`src/rtl/pw_auth_if.sv`:
```
// Password authenticator bus: set/guess request side and status/pulse side.
// The master modport drives requests; the slave modport is the authenticator.
interface pw_auth_if #(
  parameter int WIDTH     = 8,
  parameter int MAX_TRIES = 3
);
  localparam int TW = $clog2(MAX_TRIES + 1);

  logic             set_valid;
  logic [WIDTH-1:0] set_pw;
  logic             guess_valid;
  logic [WIDTH-1:0] guess_pw;
  logic             guess_ready;
  logic             pw_set;
  logic             matched;
  logic             unmatched;
  logic             locked;
  logic [TW-1:0]    tries_left;

  modport master (
    output set_valid, set_pw, guess_valid, guess_pw,
    input  guess_ready, pw_set, matched, unmatched, locked, tries_left
  );

  modport slave (
    input  set_valid, set_pw, guess_valid, guess_pw,
    output guess_ready, pw_set, matched, unmatched, locked, tries_left
  );
endinterface

```
`src/rtl/pw_auth_fsm.sv`:
```
// Clocked password authenticator: stores a password once, checks guesses
// against it, and locks guessing out for LOCK_CYCLES after MAX_TRIES
// consecutive failures.
// Optional macro AUTH_CHANGE_PW_EN: in ARMED, set_valid without guess_valid
// is a password change authorised by the old password on guess_pw.
//
// state  | meaning
// UNSET  | no password stored; waiting for set_valid
// ARMED  | password stored; one guess accepted per cycle
// LOCKED | too many consecutive failures; guesses refused until timer expires
module pw_auth_fsm #(
  parameter int WIDTH       = 8,
  parameter int MAX_TRIES   = 3,
  parameter int LOCK_CYCLES = 16
) (
  input  logic      clk,
  input  logic      rst,
  pw_auth_if.slave  bus
);
  localparam int TW = $clog2(MAX_TRIES + 1);
  localparam int LW = $clog2(LOCK_CYCLES + 1);
  localparam logic [TW-1:0] TRIES_MAX  = TW'(MAX_TRIES);
  localparam logic [TW-1:0] TRIES_LAST = TW'(MAX_TRIES - 1);
  localparam logic [LW-1:0] LOCK_LOAD  = LW'(LOCK_CYCLES);

  typedef enum logic [1:0] {
    UNSET  = 2'd0,
    ARMED  = 2'd1,
    LOCKED = 2'd2
  } state_t;

  state_t           state_q, state_d;
  logic [WIDTH-1:0] pw_q, pw_d;
  logic [TW-1:0]    fail_q, fail_d;
  logic [LW-1:0]    lock_q, lock_d;
  logic             pw_set_q, pw_set_d;
  logic             matched_q, matched_d;
  logic             unmatched_q, unmatched_d;
  logic             chg_req;
  logic             attempt;
  logic             pw_eq;

  // A change request only exists when the feature is built in; a concurrent
  // guess always takes priority over it.
`ifdef AUTH_CHANGE_PW_EN
  assign chg_req = bus.set_valid && !bus.guess_valid;
`else
  assign chg_req = 1'b0;
`endif

  assign attempt = bus.guess_valid || chg_req;
  assign pw_eq   = (bus.guess_pw == pw_q);

  // State and datapath registers; reset discards the stored password.
  always_ff @(posedge clk) begin
    if (rst) begin
      state_q     <= UNSET;
      pw_q        <= '0;
      fail_q      <= '0;
      lock_q      <= '0;
      pw_set_q    <= 1'b0;
      matched_q   <= 1'b0;
      unmatched_q <= 1'b0;
    end else begin
      state_q     <= state_d;
      pw_q        <= pw_d;
      fail_q      <= fail_d;
      lock_q      <= lock_d;
      pw_set_q    <= pw_set_d;
      matched_q   <= matched_d;
      unmatched_q <= unmatched_d;
    end
  end

  // Next-state, counter and pulse logic.
  always_comb begin
    state_d     = state_q;
    pw_d        = pw_q;
    fail_d      = fail_q;
    lock_d      = lock_q;
    pw_set_d    = pw_set_q;
    matched_d   = 1'b0;
    unmatched_d = 1'b0;
    case (state_q)
      UNSET: begin
        if (bus.set_valid) begin
          pw_d     = bus.set_pw;
          pw_set_d = 1'b1;
          state_d  = ARMED;
        end
      end
      ARMED: begin
        if (attempt) begin
          if (pw_eq) begin
            matched_d = 1'b1;
            fail_d    = '0;
            if (chg_req) pw_d = bus.set_pw;
          end else begin
            unmatched_d = 1'b1;
            if (fail_q >= TRIES_LAST) begin
              // Saturate at MAX_TRIES and start the lockout timer.
              fail_d  = TRIES_MAX;
              lock_d  = LOCK_LOAD;
              state_d = LOCKED;
            end else begin
              fail_d = fail_q + TW'(1);
            end
          end
        end
      end
      LOCKED: begin
        // Expire on the edge that would take the timer from 1 to 0.
        if (lock_q <= LW'(1)) begin
          lock_d  = '0;
          fail_d  = '0;
          state_d = ARMED;
        end else begin
          lock_d = lock_q - LW'(1);
        end
      end
      default: begin
        state_d = UNSET;
      end
    endcase
  end

  assign bus.guess_ready = (state_q == ARMED);
  assign bus.locked      = (state_q == LOCKED);
  assign bus.pw_set      = pw_set_q;
  assign bus.matched     = matched_q;
  assign bus.unmatched   = unmatched_q;
  assign bus.tries_left  = TRIES_MAX - fail_q;
endmodule
```
`src/flat_wrapper.sv`:
```
// flat-port wrapper written by rule: the top's interface ports become plain ports
module pw_auth_fsm_flat 
#(
  parameter int WIDTH       = 8,
  parameter int MAX_TRIES   = 3,
  parameter int LOCK_CYCLES = 16
)
  (clk, rst, bus_set_valid, bus_set_pw, bus_guess_valid, bus_guess_pw, bus_guess_ready, bus_pw_set, bus_matched, bus_unmatched, bus_locked, bus_tries_left);
  pw_auth_if #(.WIDTH(WIDTH), .MAX_TRIES(MAX_TRIES)) bus_i ();
  input  logic clk;
  input  logic rst;
  input wire logic [$bits(bus_i.set_valid)-1:0] bus_set_valid;
  input wire logic [$bits(bus_i.set_pw)-1:0] bus_set_pw;
  input wire logic [$bits(bus_i.guess_valid)-1:0] bus_guess_valid;
  input wire logic [$bits(bus_i.guess_pw)-1:0] bus_guess_pw;
  output wire logic [$bits(bus_i.guess_ready)-1:0] bus_guess_ready;
  output wire logic [$bits(bus_i.pw_set)-1:0] bus_pw_set;
  output wire logic [$bits(bus_i.matched)-1:0] bus_matched;
  output wire logic [$bits(bus_i.unmatched)-1:0] bus_unmatched;
  output wire logic [$bits(bus_i.locked)-1:0] bus_locked;
  output wire logic [$bits(bus_i.tries_left)-1:0] bus_tries_left;
  assign bus_i.set_valid = bus_set_valid;
  assign bus_i.set_pw = bus_set_pw;
  assign bus_i.guess_valid = bus_guess_valid;
  assign bus_i.guess_pw = bus_guess_pw;
  assign bus_guess_ready = bus_i.guess_ready;
  assign bus_pw_set = bus_i.pw_set;
  assign bus_matched = bus_i.matched;
  assign bus_unmatched = bus_i.unmatched;
  assign bus_locked = bus_i.locked;
  assign bus_tries_left = bus_i.tries_left;
  pw_auth_fsm #(.WIDTH(WIDTH), .MAX_TRIES(MAX_TRIES), .LOCK_CYCLES(LOCK_CYCLES)) u_core (.clk(clk), .rst(rst), .bus(bus_i));
endmodule
```
`config.mk`:
```
export PLATFORM = asap7
export DESIGN_NAME = pw_auth_fsm_flat
export DESIGN_NICKNAME = d
export VERILOG_FILES = /design/src/rtl/pw_auth_if.sv /design/src/rtl/pw_auth_fsm.sv /design/src/flat_wrapper.sv
export SDC_FILE = /design/constraint.sdc
export NUM_CORES = 1
export LEC_CHECK = 0
export BUFFER_PORTS_ARGS = -buffer_cell BUFx4_ASAP7_75t_R
export CELL_PAD_IN_SITES_DETAIL_PLACEMENT = 1
export CELL_PAD_IN_SITES_GLOBAL_PLACEMENT = 1
export CORE_MARGIN = 0.5
export CORE_UTILIZATION = 40
export CORNER = WC
export DETAILED_ROUTE_END_ITERATION = 8
export PLACE_DENSITY = 0.76
export SLEW_MARGIN = 20
export SYNTH_ARGS = -nofsm -noshare
export SYNTH_HDL_FRONTEND = slang
export SYNTH_SLANG_ARGS = --single-unit
```
`constraint.sdc`:
```
# times in ps, capacitances in fF
create_clock -name clk -period 492 [get_ports clk]
set_clock_uncertainty 10 [all_clocks]
set_input_delay 98.4 -clock clk [delete_from_list [all_inputs] [get_ports clk]]
set_output_delay 98.4 -clock clk [all_outputs]
set_load 2 [all_outputs]
```
==> results of run 1 <==
## final timing paths
kind	end	slack, ps	cells past startpoint
worst max-delay path	bus_locked	39	4
worst min-delay path	u_core.bus.pw_set$_SDFFE_PP0P_	43	2
worst max register to register	u_core.lock_q[2]$_SDFFE_PP0P_	121	5
worst min register to register	u_core.bus.pw_set$_SDFFE_PP0P_	68	1
## critical path: stages (launching register included)
cell and delay, ps:
DFFHQNx1 107, INVx1 29, NAND2x1 48, INVx2 38
BUFx4 52
## cell families (layout without fill, tap and decap cells)
family,count (synthesis),in the layout
buffers and inverters,29,44
AO/OA/AOI/OAI,26,26
XOR/XNOR,8,8
AND/OR/NAND/NOR,40,40
flip-flops,20,20
## metrics by stage
stage | setup WS [ps] | std cells | power (µW) | cell area, µm²
2_1_floorplan | 121 | 123 | 55.8 | 15.9
3_3_place_gp | 87.0 | 179 | 58.4 | 18.4
3_5_place_dp | 84.3 | 179 | 58.7 | 18.4
4_1_cts | 17.7 | 183 | 75.4 | 18.7
5_1_grt | 17.5 | 184 | 77.4 | 18.8
6_report | 38.8 | 184 | 74.7 | 18.8
## where the power goes
group / switching [µW] / internal [µW]
registers: 1.67 / 39.8
clock network: 12.1 / 5.64
logic: 5.59 / 9.64
## synthesized netlist by cell type (all sizes together), types with 3 or more instances
master	instances
AND3	4
AND2	5
BUF	16
OR3	5
NOR2	4
INV	13
XOR2	8
NAND2	14
DFFHQN	20
AND4	3
OA211	11
AO21	4
## flip-flops by register name, indices dropped and copies added, names as in the netlist
| name | flops |
|---|---|
| u_core.bus.matched | 1 |
| u_core.state_q | 2 |
| u_core.fail_q | 2 |
| u_core.lock_q | 5 |
| u_core.pw_q | 8 |
| u_core.bus.pw_set | 1 |
| u_core.bus.unmatched | 1 |
## metal layers
metal	routed length (µm)	track usage (%)	vias up
M1	-	-	437
M2	108	15.2	562
M3	134	14.3	49
M4	18	2.13	21
M5	13	3.31	0
M6	0	0	0
M7	0	0	-
## cell type report
class / instances / area (µm²)
repair buffers: 27 / 2.73
flip-flops and latches: 20 / 5.83
clock buffers: 3 / 0.219
well taps: 46 / 1.34
fillers: 268 / 19.8
clock inverters: 1 / 0.0729
inverters: 13 / 0.583
multi-input cells: 74 / 8.03
==> results.sh, run 1 <==
export IMPL_status="finished clean"
export IMPL_grt_setup_unrepaired="false"
export IMPL_yosysUniqueCellTypes=28
export IMPL_grt_pass1_wl_um=462
export IMPL_worst_hold_startpoint="rst"
export IMPL_die_area_um2=53.3
export IMPL_layout_common_cells="BUFx4, DFFHQNx1, NAND2x1"
export IMPL_io_pins=27
export IMPL_cts_tree="built"
export IMPL_drtPass1Iterations=2
export IMPL_crit_required_ps=384
export IMPL_slew_viol_final=0
export IMPL_root_buffer="BUFx2"
export IMPL_worstSetupPathType="flip-flop to output port"
export IMPL_hold_path_class="input pin to flip-flop"
export IMPL_timing_rr_start="u_core.pw_q[1]$_SDFFE_PP0P_"
export IMPL_clk_pin_slew_ps=58
export IMPL_drive_above_1_share_pct=43.5
export IMPL_nets=159
export IMPL_cap_violations=0
export IMPL_peakVddDrop_uv=1180
export IMPL_syn_inst=123
export IMPL_fmax_mhz=2210
export IMPL_cts_buffers=3
export IMPL_wl_um=274
export IMPL_power_per_cell_area_mw_per_mm2=3970
export IMPL_setup_viol=0
export IMPL_wl_per_cell_um=1.49
export IMPL_yosys_area_top_type="DFFHQNx1"
export IMPL_critPathLaunch="u_core.state_q[1]$_SDFFE_PP0P_"
export IMPL_insertedDiodeCount=0
export IMPL_place_congestion=0.470
export IMPL_grt_max_degree=18
export IMPL_end_kind="output port"
export IMPL_finalCritPeriodShare_pct=92.1
export IMPL_synth_xor_area_share_pct=8.07
export IMPL_routed_via_density=5.81
export IMPL_cts_sinks=20
export IMPL_clk_latency_ps=71
export IMPL_ys_warn_count=1
export IMPL_synthSimpleGateAreaFrac_pct=23.3
export IMPL_dpl_hpwl_um=212
export IMPL_synth_compound_area_share_pct=19.2
export IMPL_syn_area_per_cell_um2=0.129
export IMPL_cp_arrival_ps=345
export IMPL_ctsResizeCount=0
export IMPL_drt_iter0_markers=10
export IMPL_crit_fanout=6
export IMPL_cts_setup_buffers=0
export IMPL_core_um2=38.6
export IMPL_worst_slew_pin_slew_ps=127
export IMPL_fin_hold_ws_ps=42.6
export IMPL_synth_seq_area_share_pct=36.7
export IMPL_ant_nets=0
export IMPL_io_buffer_count=26
export IMPL_synth_nets=143
export IMPL_chipWidth_um=7.30
export IMPL_chipHeight_um=7.30
export IMPL_utilization_pct=48.8
export IMPL_start_kind="flip-flop"
export IMPL_synth_area_top_cells="DFFHQNx1, OA211x2, XOR2x2"
export IMPL_fin_crit_ps=453
export IMPL_grt_ovfl_total=0
export IMPL_async_reset_ff_share_pct=0
export IMPL_timing_setup_tns_ps=0
export IMPL_p_leak_uw=0.230
export IMPL_drc=0
export IMPL_hold_viol=0
export IMPL_vias=1069
export IMPL_max_slew_margin_pct=60.5
export IMPL_track_usage_pct=7.16
export IMPL_rows=23
export IMPL_h_tree_depth=1
export IMPL_start_util_pct=41.2
export IMPL_syn_area_um2=15.9
export IMPL_synth_comb_area_leader="simple AND/OR/NAND/NOR gates"
export IMPL_ys_ff_latch=20
export IMPL_area_delta_synth_final_pct=18.4
export IMPL_clock_path_buffers=2
export IMPL_yosys_area_top_type_share_pct=36.7
export IMPL_final_common_cell="BUFx4"
export IMPL_ctsHoldBuffers=0
export IMPL_ys_flop_type="DFFHQNx1"
export IMPL_grt_pass1_vias=1115
export IMPL_synthAdderAreaFrac_pct=0
No activity file was read; power rests on OpenSTA's default activity.
==> run 2: changes to the inputs <==
clock period = 560 ps   (was 492 ps; I/O delays follow)
==> results.sh, run 2 (synthesis results as in run 1) <==
export IMPL_rrSetupSlack_ps=175
export IMPL_wl_per_cell_um=1.49
export IMPL_clk_pin_slew_ps=59
export IMPL_ctsHoldBuffers=0
export IMPL_hold_viol=0
export IMPL_drc=0
export IMPL_crit_fanout=6
export IMPL_worstReg2RegEnd="u_core.lock_q[4]$_SDFFE_PP0P_"
export IMPL_crit_required_ps=438
export IMPL_p_int_uw=48.4
export IMPL_peakVddDrop_uv=1090
export IMPL_ctsResizeCount=0
export IMPL_vias=1066
export IMPL_largest_reg_flops=8
export IMPL_track_usage_pct=7.14
export IMPL_setup_viol=0
export IMPL_top_register="u_core.pw_q"
export IMPL_grt_busiest_layer="M2"
export IMPL_reg_top3="u_core.pw_q x8, u_core.lock_q x5"
export IMPL_grt_util_m3_pct=14.5
export IMPL_final_common_cell="BUFx4"
export IMPL_cap_violations=0
export IMPL_drt_iter0_markers=14
export IMPL_grt_ovfl_total=0
export IMPL_drtPass1Iterations=3
export IMPL_clk_latency_ps=72
export IMPL_chipHeight_um=7.30
export IMPL_io_pins=27
export IMPL_slew_viol_final=0
export IMPL_fill_cells=254
export IMPL_insertedDiodeCount=0
export IMPL_nets=158
export IMPL_ff2ff_path_depth=5
export IMPL_die_area_um2=53.3
export IMPL_worst_slew_pin_slew_ps=124
export IMPL_start_kind="flip-flop"
export IMPL_fin_hold_ws_ps=55.5
export IMPL_p_switching_uw=17.1
export IMPL_cp_arrival_ps=361
export IMPL_end_kind="output port"
export IMPL_regArea_um2=5.83
export IMPL_min_to="u_core.bus.pw_set$_SDFFE_PP0P_"
export IMPL_timing_rr_start="u_core.state_q[1]$_SDFFE_PP0P_"
export IMPL_place_congestion=0.470
export IMPL_grt_pass1_vias=1103
export IMPL_max_slew_margin_pct=61.1
export IMPL_dp_cells=179
export IMPL_grt_max_degree=18
export IMPL_io_buffer_count=26
export IMPL_worst_hold_startpoint="rst"
export IMPL_final_cells=183
export IMPL_h_tree_depth=1
export IMPL_utilization_pct=48.6
export IMPL_worstSetupPathType="flip-flop to output port"
export IMPL_layout_common_cells="BUFx4, DFFHQNx1, NAND2x1"
export IMPL_p_total_uw=65.7
export IMPL_root_buffer="BUFx2"
export IMPL_cts_buffers=3
export IMPL_area_delta_synth_final_pct=17.9
export IMPL_power_frac_seq_pct=55.6
export IMPL_status="finished clean"
export IMPL_routed_via_density=5.83
export IMPL_clock_path_buffers=2
export IMPL_pwr_share_comb_pct=20.7
export IMPL_multi_input_area_um2=8.03
export IMPL_grt_setup_unrepaired="false"
export IMPL_hold_depth=2
export IMPL_fmax_mhz=2070
export IMPL_timing_setup_tns_ps=0
export IMPL_power_per_cell_area_mw_per_mm2=3510
export IMPL_finalCritPeriodShare_pct=86.3
export IMPL_drive_above_1_share_pct=43.1
export IMPL_core_um2=38.6
export IMPL_cts_tree="built"
export IMPL_critPathLaunch="u_core.state_q[1]$_SDFFE_PP0P_"
export IMPL_p_leak_uw=0.229
export IMPL_p_clk_share_pct=23.8
export IMPL_fin_crit_ps=483
export IMPL_m2_usage_pct=15.2
export IMPL_dpl_hpwl_um=216
export IMPL_hold_path_class="input pin to flip-flop"
export IMPL_gr_usage_m4_pct=1.80
export IMPL_grt_pass1_wl_um=467
export IMPL_ant_nets=0
export IMPL_start_util_pct=41.2
export IMPL_chipWidth_um=7.30
export IMPL_wl_um=272
export IMPL_cts_sinks=20
export IMPL_rows=23
export IMPL_switching_share_pct=26.0
export IMPL_cts_setup_buffers=0
[run 2: per-layer routing]
| layer | vias to the layer above | wire length, µm |
|---|---|---|
| M1 | 435 | - |
| M2 | 570 | 109 |
| M3 | 40 | 134 |
| M4 | 21 | 14 |
| M5 | 0 | 13 |
| M6 | 0 | 0 |
| M7 | - | 0 |
[run 2: power by group through the flow]
| stage | clock [µW] | combinational, µW | sequential [µW] |
|---|---|---|---|
| after global placement | 0 | 13.5 | 37.9 |
| after global routing | 17.2 | 14.2 | 36.7 |
| after floorplan | 0 | 11.2 | 37.8 |
| after CTS | 16.4 | 13.7 | 36.6 |
| final | 15.6 | 13.6 | 36.5 |
| after detailed placement | 0 | 13.7 | 37.9 |
[run 2: worst max path at each step]
stage          cells past startpoint  slack, ps                        endpoint
2_1_floorplan                      6        176  u_core.state_q[0]$_SDFFE_PP0P_
3_3_place_gp                       6        141   u_core.lock_q[2]$_SDFFE_PP0P_
3_5_place_dp                       6        139   u_core.lock_q[2]$_SDFFE_PP0P_
4_1_cts                            4         73                      bus_locked
5_1_grt                            4         56                      bus_locked
6_report                           4         77                      bus_locked
[run 2: layout make-up]
class	count	share of cell area, %
flip-flops and latches	20	31.1
well taps	46	7.16
clock inverters	1	0.389
inverters	13	3.11
repair buffers	26	14.2
multi-input cells	74	42.9
clock buffers	3	1.17
[run 2: stage by stage]
| step | worst slack [ps] | cell area [µm²] |
|---|---|---|
| 4_1_cts | 72.7 | 18.7 |
| 3_5_place_dp | 139 | 18.4 |
| 5_1_grt | 56.2 | 18.7 |
| 6_report | 76.7 | 18.7 |
| 3_3_place_gp | 141 | 18.4 |
| 2_1_floorplan | 176 | 15.9 |
[run 2: worst max-delay path, cell delays in order (launching register included)]
cell and delay, ps:
DFFHQNx1 118, INVx1 34, NAND2x1 49, INVx2 38
BUFx4 52
